`config.mk`:
```
export PLATFORM = asap7
export DESIGN_NAME = pipeline_ctrl
export DESIGN_NICKNAME = d
export VERILOG_FILES = /design/src/rtl/pipeline_ctrl.sv
export SDC_FILE = /design/constraint.sdc
export NUM_CORES = 1
export LEC_CHECK = 0
export CAP_MARGIN = 25
export CORE_MARGIN = 1.2
export CORE_UTILIZATION = 55
export CORNER = TC
export DETAILED_ROUTE_END_ITERATION = 12
export DONT_BUFFER_PORTS = 1
export GPL_TIMING_DRIVEN = 0
export HOLD_SLACK_MARGIN = 6.0
export PLACE_DENSITY = 0.76
export REMOVE_ABC_BUFFERS = 1
export SYNTH_ARGS = -nofsm -noshare
export SYNTH_HDL_FRONTEND = slang
export SYNTH_SLANG_ARGS = --single-unit
```
`constraint.sdc`:
```
# times in ps, capacitances in fF
create_clock -name CLK -period 440 [get_ports CLK]
set_input_delay 132 -clock CLK [delete_from_list [all_inputs] [get_ports CLK]]
set_output_delay 132 -clock CLK [all_outputs]
set_load 0.5 [all_outputs]
```
`src/rtl/pipeline_ctrl.sv`:
```
// pipeline_ctrl: hazard/sequencing controller for the 5-stage pipeline.
// Drives PC and pipe-register enables and flushes, a stall status code, a
// sticky halt flag, and saturating stall/flush performance counters.
module pipeline_ctrl #(
  parameter int CNT_W = 32
) (
  input  logic             CLK,
  input  logic             RST,
  input  logic             ihit,
  input  logic             dhit,
  input  logic             mem_req,
  input  logic [4:0]       id_rs,
  input  logic [4:0]       id_rt,
  input  logic             ex_dataread,
  input  logic [4:0]       ex_wsel,
  input  logic             ex_br_taken,
  input  logic             id_jump,
  input  logic             ex_halt,
  input  logic             wb_halt,
  output logic             pc_en,
  output logic             ifid_en,
  output logic             idex_en,
  output logic             exmem_en,
  output logic             memwb_en,
  output logic             ifid_flush,
  output logic             idex_flush,
  output logic [2:0]       stall,
  output logic             halt,
  output logic [CNT_W-1:0] stall_cycles,
  output logic [CNT_W-1:0] flush_count
);

  // IDEX_STALL and EXMEM_STALL are part of the shared encoding but unused here.
  typedef enum logic [2:0] {
    NO_STALL    = 3'd0,
    IFID_STALL  = 3'd1,
    IDEX_STALL  = 3'd2,
    EXMEM_STALL = 3'd3,
    FULL_STALL  = 3'd4
  } pipe_stall_t;

  typedef enum logic [1:0] {RUN, DRAIN, HALTED} state_t;

  state_t           state_q, state_d;
  logic             halt_q;
  logic [CNT_W-1:0] stall_q, flush_q;
  pipe_stall_t      stall_e;
  logic             flush_ev;
  logic             dwait, load_use;

  assign dwait    = mem_req & ~dhit;
  assign load_use = ex_dataread & (ex_wsel != 5'd0) &
                    ((ex_wsel == id_rs) | (ex_wsel == id_rt));

  // Next state, enables, flushes and stall code by priority within each state
  always_comb begin
    state_d    = state_q;
    pc_en      = 1'b0;
    ifid_en    = 1'b0;
    idex_en    = 1'b0;
    exmem_en   = 1'b0;
    memwb_en   = 1'b0;
    ifid_flush = 1'b0;
    idex_flush = 1'b0;
    stall_e    = FULL_STALL;
    flush_ev   = 1'b0;
    if (RST) begin
      state_d = RUN;
    end else begin
      case (state_q)
        RUN: begin
          if (dwait) begin
            stall_e = FULL_STALL;
          end else if (ex_halt) begin
            // Halt in EX: stop fetching and bubble younger stages immediately.
            ifid_en    = 1'b1;
            ifid_flush = 1'b1;
            idex_en    = 1'b1;
            idex_flush = 1'b1;
            exmem_en   = 1'b1;
            memwb_en   = 1'b1;
            stall_e    = IFID_STALL;
          end else if (ex_br_taken) begin
            // Taken branch beats an imem miss: the wrong-path fetch is discarded.
            {pc_en, ifid_en, idex_en, exmem_en, memwb_en} = 5'b11111;
            ifid_flush = 1'b1;
            idex_flush = 1'b1;
            stall_e    = NO_STALL;
            flush_ev   = 1'b1;
          end else if (!ihit) begin
            {ifid_en, idex_en, exmem_en, memwb_en} = 4'b1111;
            ifid_flush = 1'b1;
            stall_e    = IFID_STALL;
          end else if (load_use) begin
            {idex_en, exmem_en, memwb_en} = 3'b111;
            idex_flush = 1'b1;
            stall_e    = IFID_STALL;
          end else if (id_jump) begin
            {pc_en, ifid_en, idex_en, exmem_en, memwb_en} = 5'b11111;
            ifid_flush = 1'b1;
            stall_e    = NO_STALL;
            flush_ev   = 1'b1;
          end else begin
            {pc_en, ifid_en, idex_en, exmem_en, memwb_en} = 5'b11111;
            stall_e = NO_STALL;
          end
          if (wb_halt)                 state_d = HALTED;
          else if (ex_halt && !dwait)  state_d = DRAIN;
        end
        DRAIN: begin
          ifid_en    = 1'b1;
          ifid_flush = 1'b1;
          idex_en    = 1'b1;
          idex_flush = 1'b1;
          exmem_en   = ~dwait;
          memwb_en   = ~dwait;
          stall_e    = dwait ? FULL_STALL : IFID_STALL;
          if (wb_halt) state_d = HALTED;
        end
        HALTED: state_d = HALTED;
        default: state_d = RUN;
      endcase
    end
  end

  assign stall        = stall_e;
  assign halt         = halt_q;
  assign stall_cycles = stall_q;
  assign flush_count  = flush_q;

  // State, sticky halt and saturating counters
  always_ff @(posedge CLK) begin
    if (RST) begin
      state_q <= RUN;
      halt_q  <= 1'b0;
      stall_q <= '0;
      flush_q <= '0;
    end else begin
      state_q <= state_d;
      halt_q  <= (state_d == HALTED);
      if (state_q != HALTED && stall_e != NO_STALL && stall_q != '1)
        stall_q <= stall_q + 1'b1;
      if (flush_ev && flush_q != '1)
        flush_q <= flush_q + 1'b1;
    end
  end

endmodule

```
`asap7_excerpts/config.mk`:
```
# Some lines of asap7/config.mk
# The design's config.mk overrides what is set with ?=.
export DONT_USE_CELLS          = *x1p*_ASAP7* *xp*_ASAP7*
export DONT_USE_CELLS          += SDF* ICG*
export IO_PLACER_H             ?= M4
export IO_PLACER_V             ?= M5
export PLACE_DENSITY ?= 0.60
export MIN_ROUTING_LAYER       ?= M2
export MIN_CLK_ROUTING_LAYER   ?= M4
export MAX_ROUTING_LAYER       ?= M7
```
`asap7_excerpts/tech.lef`:
```
# Some lines of asap7/lef/asap7_tech_1x_201209.lef
LAYER M1
  TYPE ROUTING ;
  DIRECTION VERTICAL ;
  PITCH 0.036 ;
  WIDTH 0.018 ;
END M1
LAYER M2
  TYPE ROUTING ;
  DIRECTION HORIZONTAL ;
  WIDTH 0.018 ;
  PITCH 0.045 0.036 ;
END M2
LAYER M3
  TYPE ROUTING ;
  DIRECTION VERTICAL ;
  PITCH 0.036 ;
  WIDTH 0.018 ;
END M3
LAYER M4
  TYPE ROUTING ;
  DIRECTION HORIZONTAL ;
  PITCH 0.048 ;
  WIDTH 0.024 ;
END M4
LAYER M5
  TYPE ROUTING ;
  DIRECTION VERTICAL ;
  PITCH 0.048 ;
  WIDTH 0.024 ;
END M5
LAYER M6
  TYPE ROUTING ;
  DIRECTION HORIZONTAL ;
  PITCH 0.064 ;
  WIDTH 0.032 ;
END M6
LAYER M7
  TYPE ROUTING ;
  DIRECTION VERTICAL ;
  PITCH 0.064 ;
  WIDTH 0.032 ;
  TYPE ROUTING ;
  DIRECTION VERTICAL ;
END M7
# Some lines of asap7/lef/asap7sc7p5t_28_R_1x_220121a.lef
SITE asap7sc7p5t
  CLASS CORE ;
  SIZE 0.054 BY 0.270 ;
END asap7sc7p5t
```
`asap7_excerpts/setRC.tcl`:
```
# Some lines of asap7/setRC.tcl
# kohm/um and fF/um, for estimates until the routed wires are extracted.
set_layer_rc -layer M2 -resistance 4.62311E-02 -capacitance 1.84542E-01
set_layer_rc -layer M3 -resistance 3.63251E-02 -capacitance 1.53955E-01
set_layer_rc -layer M4 -resistance 2.03083E-02 -capacitance 1.89434E-01
set_layer_rc -layer M5 -resistance 1.93005E-02 -capacitance 1.71593E-01
set_layer_rc -layer M6 -resistance 1.18619E-02 -capacitance 1.76146E-01
set_layer_rc -layer M7 -resistance 1.25311E-02 -capacitance 1.47030E-01
set_wire_rc -signal -resistance 3.23151E-02 -capacitance 1.73323E-01
set_wire_rc -clock -resistance 5.13971E-02 -capacitance 1.44549E-01
```
`asap7_excerpts/cells.lib`:
```
/* An excerpt, not the whole library; the values are those that the flow read. It holds, for a
   selection of cell families, the type with the most total area after synthesis (run 1). Some cells
   of the worst setup path after layout (run 1) are included. Some of that path's arcs have their
   delay table, with only the index points near the path's slews and loads. Of an arc's conditions,
   only those that set its delay on the path are kept. All files have the units and conditions of
   the first. Other cells, attributes and tables are omitted. */
/* asap7/lib/NLDM/asap7sc7p5t_AO_RVT_TT_nldm_211120.lib.gz */
library (asap7sc7p5t_AO_RVT_TT_nldm_211120) {
  delay_model : table_lookup;
  capacitive_load_unit (1,ff);
  leakage_power_unit : "1pW";
  time_unit : "1ps";
  voltage_unit : "1V";
  input_threshold_pct_fall : 50;
  input_threshold_pct_rise : 50;
  nom_temperature : 25;
  nom_voltage : 0.7;
  output_threshold_pct_fall : 50;
  output_threshold_pct_rise : 50;
  slew_lower_threshold_pct_fall : 10;
  slew_lower_threshold_pct_rise : 10;
  slew_upper_threshold_pct_fall : 90;
  slew_upper_threshold_pct_rise : 90;
  operating_conditions (PVT_0P7V_25C) {
    process : 1;
    temperature : 25;
    voltage : 0.7;
  }
  cell (AO21x1_ASAP7_75t_R) {
    area : 0.08748;
    leakage_power () {
      value : 121.333;
    }
    pin (Y) {
      direction : output;
      function : "(A1 * A2) + (B)";
    }
    pin (A1) {
      direction : input;
      capacitance : 0.556025;
    }
    pin (A2) {
      direction : input;
      capacitance : 0.57002;
    }
    pin (B) {
      direction : input;
      capacitance : 0.570737;
    }
  }
}
/* asap7/lib/NLDM/asap7sc7p5t_INVBUF_RVT_TT_nldm_220122.lib.gz */
library (asap7sc7p5t_INVBUF_RVT_TT_nldm_211120) {
  lu_table_template (delay_template_7x7_x1) {
    variable_1 : input_net_transition;
    variable_2 : total_output_net_capacitance;
  }
  cell (CKINVDCx14_ASAP7_75t_R) {
    area : 0.40824;
    pin (Y) {
      direction : output;
      function : "!A";
      timing () {
        related_pin : "A";
        timing_sense : negative_unate;
        timing_type : combinational;
        cell_fall (delay_template_7x7_x1) {
          index_1 ("10, 20, 40, 80");
          index_2 ("11.52, 23.04, 46.08");
          values ( \
            "8.97408, 12.0421, 17.9736", \
            "11.5076, 15.23, 21.3692", \
            "14.8408, 19.9699, 27.64", \
            "19.1421, 26.1991, 36.8526" \
          );
        }
      }
    }
    pin (A) {
      direction : input;
      capacitance : 8.38928;
    }
  }
  cell (INVx1_ASAP7_75t_R) {
    area : 0.04374;
    leakage_power () {
      value : 51.1588;
    }
    pin (Y) {
      direction : output;
      function : "!A";
    }
    pin (A) {
      direction : input;
      capacitance : 0.619928;
    }
  }
}
/* asap7/lib/NLDM/asap7sc7p5t_OA_RVT_TT_nldm_211120.lib.gz */
library (asap7sc7p5t_OA_RVT_TT_nldm_211120) {
  lu_table_template (delay_template_7x7_x1) {
    variable_1 : input_net_transition;
    variable_2 : total_output_net_capacitance;
  }
  cell (OAI21x1_ASAP7_75t_R) {
    area : 0.11664;
    pin (Y) {
      direction : output;
      function : "(!A1 * !A2) + (!B)";
      timing () {
        related_pin : "B";
        timing_sense : negative_unate;
        timing_type : combinational;
        when : "(!A1 * A2)";
        cell_rise (delay_template_7x7_x1) {
          index_1 ("5, 10");
          index_2 ("1.44, 2.88, 5.76");
          values ( \
            "7.38164, 10.3578, 16.1743", \
            "9.22537, 12.1412, 17.976" \
          );
        }
      }
    }
    pin (A1) {
      direction : input;
      capacitance : 1.1124;
    }
    pin (A2) {
      direction : input;
      capacitance : 0.952497;
    }
    pin (B) {
      direction : input;
      capacitance : 1.25069;
    }
  }
}
/* asap7/lib/NLDM/asap7sc7p5t_SEQ_RVT_TT_nldm_220123.lib */
library (asap7sc7p5t_SEQ_RVT_TT_nldm_220123) {
  cell (DFFHQNx1_ASAP7_75t_R) {
    area : 0.2916;
    leakage_power () {
      value : 229.737;
    }
    pin (QN) {
      direction : output;
      function : "IQN";
    }
    pin (CLK) {
      direction : input;
      capacitance : 0.474736;
    }
    pin (D) {
      direction : input;
      capacitance : 0.558822;
    }
    ff (IQN,IQNN) {
      clocked_on : "CLK";
      next_state : "!D";
    }
  }
}
/* asap7/lib/NLDM/asap7sc7p5t_SIMPLE_RVT_TT_nldm_211120.lib.gz */
library (asap7sc7p5t_SIMPLE_RVT_TT_nldm_211120) {
  lu_table_template (delay_template_7x7_x1) {
    variable_1 : input_net_transition;
    variable_2 : total_output_net_capacitance;
  }
  cell (AND2x4_ASAP7_75t_R) {
    area : 0.1458;
    pin (Y) {
      direction : output;
      function : "(A * B)";
      timing () {
        related_pin : "B";
        timing_sense : positive_unate;
        timing_type : combinational;
        cell_fall (delay_template_7x7_x1) {
          index_1 ("20, 40");
          index_2 ("2.88, 5.76");
          values ( \
            "23.5853, 26.6441", \
            "29.9107, 33.0329" \
          );
        }
      }
    }
    pin (A) {
      direction : input;
      capacitance : 1.02282;
    }
    pin (B) {
      direction : input;
      capacitance : 0.986417;
    }
  }
  cell (AND3x1_ASAP7_75t_R) {
    area : 0.08748;
    leakage_power () {
      value : 100.76;
    }
    pin (Y) {
      direction : output;
      function : "(A * B * C)";
    }
    pin (A) {
      direction : input;
      capacitance : 0.589755;
    }
    pin (B) {
      direction : input;
      capacitance : 0.553015;
    }
    pin (C) {
      direction : input;
      capacitance : 0.55229;
    }
  }
  cell (NAND2x2_ASAP7_75t_R) {
    area : 0.1458;
    pin (Y) {
      direction : output;
      function : "(!A) + (!B)";
      timing () {
        related_pin : "B";
        timing_sense : negative_unate;
        timing_type : combinational;
        cell_rise (delay_template_7x7_x1) {
          index_1 ("20, 40");
          index_2 ("2.88, 5.76");
          values ( \
            "16.9193, 22.8014", \
            "22.6464, 30.0821" \
          );
        }
      }
    }
    pin (A) {
      direction : input;
      capacitance : 1.92205;
    }
    pin (B) {
      direction : input;
      capacitance : 2.03952;
    }
  }
}
```
## Word-level counts from Yosys, hierarchy flattened

Index checks and enable logic that the tools add are counted.

- Add/subtract/negate cells: 2
- Multiply operators: 0
- Div/mod/pow operators: 0
- Magnitude comparators: 0
- Eq/ne operators: 8
- Shifts and indexed selects: 0
- Mux-type cells: 52
- Bitwise gates (word level): 6
- Reduce and logical (&&, ||, !) cells: 8

Operators by type and width:

| kind | number |
|---|---|
| $add 32x1->32 const B | 2 |
| $ne 32x32->1 const B | 2 |
| $mux 1 | 38 |
| $eq 5x5->1 | 2 |
| $pmux 1 s2 | 5 |
| $mux 3 | 3 |
| $mux 2 | 4 |
| $pmux 2 s3 | 1 |
| $pmux 3 s2 | 1 |
| $reduce_bool 5->1 | 1 |
| $eq 2x2->1 const B | 2 |
| $logic_and 1x1->1 | 4 |
| $and 1x1->1 | 3 |
| $reduce_bool 3->1 | 1 |
| $eq 2x1->1 const B | 1 |
| $logic_not 2->1 | 1 |
| $ne 2x2->1 const B | 1 |
| $not 1->1 | 2 |
| $logic_not 1->1 | 1 |
| $or 1x1->1 | 1 |

- Bits in registers: 67
- Latch bits: 0
- Bits in writable memories: 0
- ROM bits: 0
- Output and inout bits: 75
- Memories: 0

## Depth between registers and ports, before layout

Gate-level depths: netlist (run 1).

- Depth after elaboration: 13
- Depth in mapped cells: 10
- Gate-level depth less buffers: 9

## Worst setup path before layout (run 1)

Ideal clock, no wire load.

- Path type: input -> output
- From: input port id_rt[1]
- To: output port pc_en
- Arrival time: 308.4 ps
- Data required time: 308.0 ps
- Path slack: -0.4 ps
- Stages on the path: 6
- Path buffers: 1
- Cell sequence: XOR2x2 OR5x1 AO211x2 NAND2x2 INVx2 BUFx3

- Word-level cells in the longest chain between the ends: 10

RTL lines:

| item | RTL line | RTL |
|---|---|---|
| from (decl) | 13 | `input logic [4:0] id_rt,` |
| $eq 5x5->1 | 53 | `((ex_wsel == id_rs) \| (ex_wsel == id_rt));` |
| $or 1x1->1 | 53 |  |
| $and 1x1->1 | 52 | `assign load_use = ex_dataread & (ex_wsel != 5'd0) &` |
| $mux 1 | 94 | `end else if (load_use) begin` |
| $mux 1 | 90 | `end else if (!ihit) begin` |
| $mux 1 | 83 | `end else if (ex_br_taken) begin` |
| $mux 1 | 74 | `end else if (ex_halt) begin` |
| $mux 1 | 72 | `if (dwait) begin` |
| $mux 1 | 70 | `case (state_q)` |
| $mux 1 | 67 | `if (RST) begin` |
| to (decl) | 20 | `output logic pc_en,` |

Every way passes these cells.

## Worst setup path in the final report (run 1)

- From: input port RST
- To: output port pc_en

- Word-level cells in the longest chain between the ends: 1

RTL lines:

| item | RTL line | RTL |
|---|---|---|
| from (decl) | 8 | `input logic RST,` |
| $mux 1 | 67 |  |

Every way passes these cells.

## The excerpt's cells in the synthesized netlist (run 1)

Cells by type:

| cell type | number | area of all instances (µm²) |
|---|---|---|
| DFFHQNx1 | 66 | 19.246 |
| AO21x1 | 40 | 3.499 |
| INVx1 | 79 | 3.455 |
| AND3x1 | 36 | 3.149 |
| OAI21x1 | 2 | 0.233 |
| NAND2x2 | 1 | 0.146 |
| other types (27) | 245 | 26.375 |
| total | 469 | 56.104 |

## Cell delays on the worst setup path of the routed design (run 1)

With extracted wires. A load is pins plus wire; the timer also models wire resistance, so a delay can differ from the table's value at that load.

- Path type: input -> output
- Arrival at the input port: 132.0 ps

Arcs:

| cell type | pins | edge in and out | input wire delay (ps) | input slew (ps) | output load (fF) | cell delay (ps) |
|---|---|---|---|---|---|---|
| CKINVDCx14 | A -> Y | rise -> fall | 8.4 | 26.6 | 31.49 | 16.4 |
| AND2x4 | B -> Y | fall -> fall | 8.4 | 36.9 | 1.45 | 27.4 |
| OAI21x1 | B -> Y | fall -> rise | 0.2 | 8.1 | 3.88 | 13.2 |
| INVx3 | A -> Y | rise -> fall | 0.6 | 41.2 | 3.73 | 16.1 |
| OA211x2 | C -> Y | fall -> fall | 0.4 | 18.7 | 2.83 | 45.5 |
| NAND2x2 | B -> Y | fall -> rise | 0.2 | 20.3 | 5.30 | 21.5 |
| INVx5 | A -> Y | rise -> fall | 1.3 | 32.0 | 4.13 | 11.9 |

- Arrival time: 304.1 ps
- Data required time: 308.0 ps
- Path slack: 3.9 ps

==> results.sh, run 1 <==
export IMPL_dieHeight_microns=12.50
export IMPL_end_kind="output port"
export IMPL_final_net_count=490
export IMPL_grt_pass1_wl_microns=1894
export IMPL_finalInstanceArea_sq_um=58.82
export IMPL_yosysUniqueCellTypes=33
export IMPL_seqPwrFrac=0.558
export IMPL_crit_chain="CKINVDCx14, AND2x4, OAI21x1, INVx3, OA211x2, NAND2x2, INVx5"
export IMPL_worst_setup_path_type="primary input to output port"
export IMPL_hold_path_class="register to register"
export IMPL_synth_cells=469
export IMPL_drt_iter0_drc=84
export IMPL_p_per_area_nw_per_um2=5456
export IMPL_io_pins=100
export IMPL_layoutNonFillerInstCount=541
export IMPL_cts_buffers=9
export IMPL_diodes=0
export IMPL_rows=36
export IMPL_die_area_sq_um=156.2
export IMPL_coreArea_sq_um=97.63
export IMPL_timing_hold_ws_ps=54.86
export IMPL_synth_area_leaders="DFFHQNx1 (34%), AO21x1 (6.2%), INVx1 (6.2%), AND3x1 (5.6%), OR4x1 (4.2%)"
export IMPL_syn_area_per_cell_sq_um=0.1196
export IMPL_grt_max_degree=43
export IMPL_hold_viol=0
export IMPL_avgViaCountPerCell=7.900
export IMPL_place_ws_ps=-123.1
export IMPL_drc_errors=0
export IMPL_cts_sinks=66
export IMPL_rsz0062_at_grt="false"
export IMPL_worst_pin_slew_ps=131.7
export IMPL_irDropWorstVdd_v=0.002063
export IMPL_combPwrFrac=0.096
export IMPL_clock_skew_ps=6.083
export IMPL_syn_area_sq_um=56.10
export IMPL_grt_pass1_vias=3997
export IMPL_maxCapViolCount=0
export IMPL_critPathMaxStageDelay_ps=46
export IMPL_period_needed_ps=436.1
export IMPL_wl_per_cell_microns=2.226
export IMPL_swShare=0.2540
export IMPL_yosysTopAreaCellShare=0.3430
export IMPL_fin_crit_sh=0.9912
export IMPL_overflow=0
export IMPL_yosys_area_top_type="DFFHQNx1"
export IMPL_die_x_microns=12.50
export IMPL_path_max_fanout=42
export IMPL_grtUsageTotal=0.09372
export IMPL_crit_slowest_cell="OA211x2"
export IMPL_clk_pin_slew_ps=33
export IMPL_tritoncts="done"
export IMPL_clockBufferDepth=2
export IMPL_drtAntennaViolNets=0
export IMPL_cellLeakagePower_nw=48.59
export IMPL_cp_start_kind="primary input"
export IMPL_clock_fmax_mhz=2293
export IMPL_switchingPower_uw=81.50
export IMPL_placed_cells=518
export IMPL_worst_path_dominant_cell_family="compound AO/OA/AOI/OAI gates"
export IMPL_ys_seq_elements=66
export IMPL_yosysWarnings=1
export IMPL_cts_root_buf="BUFx2"
export IMPL_ys_seq_area_frac=0.3430
export IMPL_drive_above_1_share=0.1855
export IMPL_total_power_uw=320.9
export IMPL_setup_viol=0
export IMPL_htreeDepth=3
export IMPL_dp_final_hpwl_microns=834.2
export IMPL_area_growth_syn_to_layout_pct=4.833
export IMPL_io_buffer_count=0
export IMPL_place_area_sq_um=56.31
export IMPL_required_ps=308
export IMPL_pwr_share_clk=0.346
export IMPL_intPower_uw=239.4
export IMPL_start_util=0.5747
export IMPL_insertion_delay_ps=63
export IMPL_timing_final_max_slew_violations=0
export IMPL_arrival_ps=304
export IMPL_outcome="complete, no violations"
export IMPL_gp_congestion=0.5606
export IMPL_wirelength_microns=1204
export IMPL_vias=4274
export IMPL_worst_path_buf_inv=3
export IMPL_setup_ws_ps=3.866
export IMPL_relSlewSlack=0.5884
export IMPL_dr_pass1_iters=4
-- cell usage in the layout, fill, tap and decap left out, drive strengths merged --
cell	count
OA211	20
INV	84
OR3	25
NAND3	5
AND5	8
OR5	14
AO211	1
AOI21	13
OR2	11
AO31	4
AND4	5
NOR3	3
CKINVDC	1
DFFHQN	66
BUF	18
AOI221	3
NAND2	25
OAI21	2
NOR2	26
OAI22	1
AOI211	7
OA21	6
OR4	23
XOR2	10
AND3	36
AND2	10
AO32	1
AO21	40
TIELO	1
-- cell type report --
class                   instances  area [sq um]
repair inverters                2        0.1166
tie cells                       1       0.04374
clock buffers                  14         1.327
multi-input cells             299         31.52
fillers                       530         38.81
repair buffers                  4        0.3499
inverters                      82         4.039
clock inverters                 1       0.07290
flip-flops and latches         66         19.25
well taps                      72         2.100
-- through the flow --
step	setup TNS, ps	util
floorplan	-1251	-
global placement	-5379	0.5768
detailed placement	-5347	0.5768
CTS	0	0.5986
global route	0	0.6024
finish	0	0.6024
-- power by group through the flow --
| stage | Combinational [mW] | Clock, mW | Sequential, mW |
|---|---|---|---|
| floorplan | 0.0251 | 0 | 0.187 |
| global placement | 0.0282 | 0 | 0.187 |
| detailed placement | 0.0284 | 0 | 0.187 |
| CTS | 0.0301 | 0.111 | 0.179 |
| global route | 0.0322 | 0.117 | 0.179 |
| finish | 0.0307 | 0.111 | 0.179 |
-- cells in the mapped netlist --
cell type / number
NOR3x1: 3
INVx2: 2
OR2x2: 11
INVx1: 79
OAI21x1: 2
NAND2x1: 23
BUFx2: 16
OA21x2: 5
NAND3x1: 5
NOR2x1: 26
OAI22x1: 1
OA211x2: 20
AND4x1: 5
AND5x1: 8
AO31x2: 4
AOI211x1: 7
OR4x1: 23
AO32x1: 1
BUFx3: 5
OR3x1: 25
DFFHQNx1: 66
BUFx6f: 2
NAND2x2: 1
AOI221x1: 3
TIELOx1: 1
AOI21x1: 13
AND3x1: 36
AND2x2: 10
AO211x2: 1
OR5x1: 14
XOR2x2: 10
AO21x1: 40
INVx3: 1
-- flip-flops by register name, summed over array words and instances (netlist names) --
| name | cells |
|---|---|
| stall_cycles | 32 |
| state_q | 2 |
| flush_count | 32 |
-- final timing paths --
| kind | startpoint | to | slack, ps | depth (start not counted) |
|---|---|---|---|---|
| min | flush_count[17] | flush_count[17] | 55 | 1 |
| max | RST | pc_en | 4 | 7 |
| min reg2reg | flush_count[17] | flush_count[17] | 55 | 1 |
| max reg2reg | flush_count[1] | flush_count[16] | 33 | 6 |
-- logic make-up (layout without fill, tap and decap cells) --
kind of cell	Yosys count	after routing	synth area share
AND/OR/NAND/NOR	190	191	0.3264
AO/OA/AOI/OAI	97	98	0.2024
other	1	1	0.0007796
XOR/XNOR	10	10	0.02859
flip-flops	66	66	0.3430
buffers and inverters	105	103	0.09875
-- repair_timing --
action | CTS | global route
pin swaps | 1 | 2
setup buffers | 2 | 2
setup endpoints to repair | 64 | 1
hold buffers | 0 | 0
gates cloned | 3 | 1
gates resized for setup | 10 | 9
-- routing by layer --
| metal | global-route usage | wire length [microns] | vias to the layer above |
|---|---|---|---|
| M7 | 0 | 0 | - |
| M1 | - | - | 1626 |
| M6 | 0 | 0 | 0 |
| M4 | 0.03650 | 145 | 75 |
| M3 | 0.1910 | 561 | 316 |
| M5 | 0.04139 | 79 | 0 |
| M2 | 0.1884 | 418 | 2257 |
No activity file was read; power rests on OpenSTA's default activity.
==> inputs of run 2 (changes only) <==
Settings changed: ABC_AREA set to 1, HOLD_SLACK_MARGIN 6.0 to not set.
==> run 2 against run 1 <==
Net effect: clock power rose by 16%; register-to-register slack improved by 5 ps; clock-buffer cell count stayed put; design area increased by 34%; critical path depth increased by 2; critical endpoint is now stall[0]; largest power group unchanged; highest routed layer unchanged.
==> results.sh, run 2 <==
export IMPL_cellLeakagePower_nw=65.64
export IMPL_drc_errors=0
export IMPL_place_ws_ps=-23.19
export IMPL_wl_per_cell_microns=1.992
export IMPL_gp_congestion=0.5631
export IMPL_diodes=0
export IMPL_ys_seq_elements=66
export IMPL_avgViaCountPerCell=6.909
export IMPL_cts_buffers=9
export IMPL_insertion_delay_ps=63
export IMPL_vias=4947
export IMPL_wirelength_microns=1426
export IMPL_grtUsageTotal=0.08976
export IMPL_clk_pin_slew_ps=22
export IMPL_syn_area_per_cell_sq_um=0.1200
export IMPL_dr_pass1_iters=3
export IMPL_rows=42
export IMPL_cp_start_kind="primary input"
export IMPL_placed_cells=699
export IMPL_crit_chain="XOR2x2, NOR2x2, INVx1, NOR2x1, OAI21x1, NAND2x1, NAND2x1, INVx1, OA21x2"
export IMPL_irDropWorstVdd_v=0.001680
export IMPL_io_buffer_count=0
export IMPL_drive_above_1_share=0.1994
export IMPL_overflow=0
export IMPL_hold_path_class="register to register"
export IMPL_worst_path_buf_inv=2
export IMPL_end_kind="output port"
export IMPL_synth_most_common_cell="INVx1"
export IMPL_final_cell_mix="INVx1 (89), NAND2x1 (79), AOI21x1 (72)"
export IMPL_p_per_area_nw_per_um2=4631
export IMPL_netlist_top_cells_count="INVx1 (89), NAND2x1 (79), AOI21x1 (72)"
export IMPL_grt_max_degree=51
export IMPL_drt_iter0_drc=84
export IMPL_synth_area_leaders="DFFHQNx1 (25%), AOI21x1 (11%), NAND2x1 (9.1%), XOR2x2 (8.1%), NOR2x1 (8.0%)"
export IMPL_io_pins=100
export IMPL_maxCapViolCount=0
export IMPL_setup_viol=0
export IMPL_yosysTopAreaCellShare=0.2542
export IMPL_tritoncts="done"
export IMPL_setup_ws_ps=2.520
export IMPL_critPathMaxStageDelay_ps=33
export IMPL_place_area_sq_um=77.20
export IMPL_layoutNonFillerInstCount=716
export IMPL_grt_pass1_wl_microns=2295
export IMPL_required_ps=308
export IMPL_final_net_count=653
export IMPL_cts_sinks=66
export IMPL_ys_seq_area_frac=0.2542
export IMPL_yosysWarnings=1
export IMPL_hold_viol=0
export IMPL_cts_hold_buf=0
export IMPL_total_power_uw=366.3
export IMPL_worst_pin_slew_ps=274.7
export IMPL_fill_cells=707
export IMPL_worst_setup_path_type="primary input to output port"
export IMPL_period_needed_ps=437.5
export IMPL_worst_path_dominant_cell_family="simple AND/OR/NAND/NOR gates"
export IMPL_yosysUniqueCellTypes=30
export IMPL_clockBufferDepth=2
export IMPL_clock_skew_ps=4.009
export IMPL_start_util=0.5723
export IMPL_grt_pass1_vias=4833
export IMPL_timing_final_max_slew_violations=0
export IMPL_drtAntennaViolNets=0
export IMPL_outcome="complete, no violations"
export IMPL_dieHeight_microns=14.13
export IMPL_coreArea_sq_um=132.3
export IMPL_area_growth_syn_to_layout_pct=4.488
export IMPL_dp_final_hpwl_microns=1101
export IMPL_cts_root_buf="BUFx4"
export IMPL_htreeDepth=3
export IMPL_crit_slowest_cell="XOR2x2"
export IMPL_syn_area_sq_um=75.70
export IMPL_ys_flop_type="DFFHQNx1"
export IMPL_finalInstanceArea_sq_um=79.10
export IMPL_relSlewSlack=0.1415
export IMPL_layout_commonest_cell="INVx1"
export IMPL_clock_fmax_mhz=2286
export IMPL_die_area_sq_um=199.7
export IMPL_final_setup_tns_ps=0
export IMPL_synth_cells=631
export IMPL_arrival_ps=305
export IMPL_fin_crit_sh=0.9943
export IMPL_die_x_microns=14.13
export IMPL_timing_hold_ws_ps=53.63
export IMPL_final_util=0.5980
export IMPL_synthArstFlopShare=0
export IMPL_path_max_fanout=3
export IMPL_yosys_area_top_type="DFFHQNx1"
## run 2: cell count changes after synthesis, sizes merged, moves of 28 or more
| cell | before | now |
|---|---|---|
| NOR2 | 26 | 83 |
| OAI21 | 2 | 40 |
| AOI21 | 13 | 72 |
| XOR2 | 10 | 38 |
| NAND2 | 24 | 84 |
| AO21 | 40 | 9 |
## run 2: cells by family after synthesis
kind of cell | count (synthesis) | synth area share
AOI/OAI and AO/OA | 124 | 0.1874
other | 1 | 0.0005778
DFF | 66 | 0.2542
xor gates and xnor gates | 45 | 0.09534
buffers and inverters | 127 | 0.09495
and+or+nand+nor | 268 | 0.3675
## run 2: repair_timing
item                       CTS  global route
resized for setup            0             1
setup endpoints to repair    1             1
setup buffers                0             2
pin swaps                    1             2
hold endpoints to repair     0             0
## run 2: worst reg2reg max path, stage delays in order, from the launching register on
cell      delay, ps
DFFHQNx1         74
NOR2x2           27
NAND2x2          22
NOR2x2           20
NAND2x2          23
NOR2x2           21
NAND3x2          22
NOR2x2           66
INVx3            74
NAND3x1          24
AOI21x1          15
## run 2: worst paths after layout
kind | slack, ps | cells past startpoint | from | end
max | 3 | 9 | id_rt[3] | stall[0]
min | 54 | 1 | stall_cycles[31] | stall_cycles[31]
max reg2reg | 38 | 10 | flush_count[0] | flush_count[30]
min reg2reg | 54 | 1 | stall_cycles[31] | stall_cycles[31]
## run 2: where the power goes
group,leakage (nW),internal [mW],switching [mW]
logic,49.1,0.0225,0.0335
clock network,2.04,0.0651,0.0637
registers,14.5,0.179,0.00244
total,65.6,0.267,0.0996
## run 2: area by class of cell
class | count | area [sq um] | share of cell area
flip-flops and latches | 66 | 19.25 | 0.2433
inverters | 103 | 4.724 | 0.05972
repair buffers | 10 | 1.691 | 0.02138
tie cells | 1 | 0.04374 | 0.0005530
well taps | 84 | 2.449 | 0.03097
clock buffers | 14 | 1.589 | 0.02009
clock inverters | 1 | 0.07290 | 0.0009217
multi-input cells | 437 | 49.28 | 0.6230
## run 2: layer usage
metal  routed length (microns)  track usage  share of wire  vias up
M2                         485       0.1759           0.34     2652
M5                          94      0.03664          0.066        0
M4                         148      0.04051           0.10       78
M1                           -            -              -     1976
M6                           0            0              0        0
M3                         697       0.1851           0.49      241
M7                           0            0              0        -
==> inputs of run 3 (changes only) <==
Settings changed: CORE_ASPECT_RATIO set to 1.2, REMOVE_ABC_BUFFERS 1 to not set.
==> run 3 against run 2 <==
Net effect: via count rose by 1.5%; design area rose by 0.94%; largest power group unchanged; critical endpoint unchanged; highest routed layer unchanged; clock skew rose by 0.41 ps; die area rose by 0.12%.
==> results.sh, run 3 (same netlist as run 2, synthesis figures left out) <==
export IMPL_wirelength_microns=1519
export IMPL_r2r_end="stall_cycles[23]"
export IMPL_vias=5021
export IMPL_hp_start="stall_cycles[31]"
export IMPL_dieHeight_microns=15.25
export IMPL_tritoncts="done"
export IMPL_relSlewSlack=0.7321
export IMPL_hold_depth=1
export IMPL_grt_pass1_vias=5017
export IMPL_dp_final_hpwl_microns=1227
export IMPL_cp_start_kind="primary input"
export IMPL_ff2ff_setup_slack_ps=80
export IMPL_avgViaCountPerCell=6.804
export IMPL_rows=47
export IMPL_end_kind="output port"
export IMPL_clock_fmax_mhz=2329
export IMPL_insertion_delay_ps=64
export IMPL_synth_nets=656
export IMPL_period_needed_ps=429.4
export IMPL_drive_above_1_share=0.2127
export IMPL_htreeDepth=3
export IMPL_drt_iter0_drc=74
export IMPL_start_util=0.5607
export IMPL_gp_congestion=0.5817
export IMPL_worst_pin_slew_ps=85.74
export IMPL_hold_viol=0
export IMPL_diodes=0
export IMPL_seqPwrFrac=0.514
export IMPL_pwr_share_clk=0.318
export IMPL_rsz0062_at_grt="false"
export IMPL_intPower_uw=253.5
export IMPL_path_max_fanout=3
export IMPL_cts_root_buf="BUFx4"
export IMPL_io_buffer_count=0
export IMPL_outcome="complete, no violations"
export IMPL_io_pins=100
export IMPL_timing_hold_ws_ps=54.70
export IMPL_dr_pass1_iters=4
export IMPL_combPwrFrac=0.168
export IMPL_place_ws_ps=-2.255
export IMPL_area_growth_syn_to_layout_pct=5.470
export IMPL_maxCapViolCount=0
export IMPL_reg2regPathDepth=12
export IMPL_clockBufferDepth=2
export IMPL_post_cts_setup_buffer_count=1
export IMPL_coreArea_sq_um=135.0
export IMPL_setup_ws_ps=10.56
export IMPL_drtAntennaViolNets=0
export IMPL_hold_path_class="register to register"
export IMPL_overflow=0
export IMPL_p_per_area_nw_per_um2=4431
export IMPL_place_area_sq_um=78.44
export IMPL_die_x_microns=13.11
export IMPL_cts_sinks=66
export IMPL_finalInstanceArea_sq_um=79.84
export IMPL_final_cell_mix="INVx1 (89), NAND2x1 (79), AOI21x1 (72)"
export IMPL_arrival_ps=297
export IMPL_timing_final_max_slew_violations=0
export IMPL_required_ps=308
export IMPL_cts_buffers=9
export IMPL_ctsResizeCount=0
export IMPL_switchingPower_uw=100.2
export IMPL_grt_pass1_wl_microns=2412
export IMPL_fin_crit_sh=0.9760
export IMPL_grt_max_degree=11
export IMPL_final_net_count=668
export IMPL_cellLeakagePower_nw=66.20
export IMPL_clock_skew_ps=4.422
export IMPL_worst_setup_path_type="primary input to output port"
export IMPL_clk_pin_slew_ps=19
export IMPL_swShare=0.2832
export IMPL_drc_errors=0
export IMPL_die_area_sq_um=199.9
export IMPL_rr_startpoint="stall_cycles[0]"
export IMPL_wl_per_cell_microns=2.058
export IMPL_min_to="stall_cycles[31]"
export IMPL_setup_viol=0
export IMPL_layout_commonest_cell="INVx1"
export IMPL_irDropWorstVdd_v=0.001760
export IMPL_grtUsageTotal=0.09570
export IMPL_cts_hold_buf=0
## run 3: final cells by class
type                       count  area (sq um)
inverter                     103         4.724
tap                           94         2.741
tie                            1       0.04374
sequential                    66         19.25
clock buffer                  12         1.312
buffer                        24         2.464
multi-input combinational    437         49.22
timing repair buffer           1       0.08748
fill                         741         55.16
## run 3: per-stage QoR
| step | TNS (ps) | cells | utilization | total power [mW] |
|---|---|---|---|---|
| 2_1_floorplan | 0 | 631 | - | 0.2417 |
| 3_3_place_gp | 0 | 725 | 0.5811 | 0.2483 |
| 3_5_place_dp | -2.255 | 725 | 0.5811 | 0.2488 |
| 4_1_cts | 0 | 738 | 0.5914 | 0.3560 |
| 5_1_grt | 0 | 738 | 0.5914 | 0.3630 |
| 6_report | 0 | 738 | 0.5914 | 0.3538 |
## run 3: worst max-delay path: stages
cell and delay, ps:
XOR2x2 30, NOR2x1 15, INVx1 13, NOR2x1 14, OAI21x1 17, NAND2x1 13
NAND2x1 19, INVx1 17, OA21x2 27
## run 3: layer usage
| layer | global-route usage | vias up | wire length (microns) |
|---|---|---|---|
| M4 | 0.04672 | 81 | 172 |
| M2 | 0.1795 | 2685 | 479 |
| M1 | - | 2003 | - |
| M7 | 0 | - | 0 |
| M5 | 0.02882 | 0 | 70 |
| M6 | 0 | 0 | 0 |
| M3 | 0.2079 | 252 | 796 |
## run 3: worst max-delay path by stage
stage	from	endpoint	cells past startpoint
final	id_rt[3]	stall[0]	9
after global routing	id_rt[3]	stall[0]	9
after CTS	id_rt[3]	stall[0]	9
after detailed placement	id_rt[3]	stall[0]	9
after global placement	id_rt[3]	stall[0]	9
after floorplan	id_rt[3]	stall[0]	9
## run 3: power groups by stage
stage / Clock (mW) / Sequential (mW) / Combinational (mW)
floorplan: 0 / 0.189 / 0.0529
global placement: 0 / 0.189 / 0.0593
detailed placement: 0 / 0.189 / 0.0597
CTS: 0.114 / 0.182 / 0.0600
global route: 0.119 / 0.182 / 0.0623
finish: 0.113 / 0.182 / 0.0595
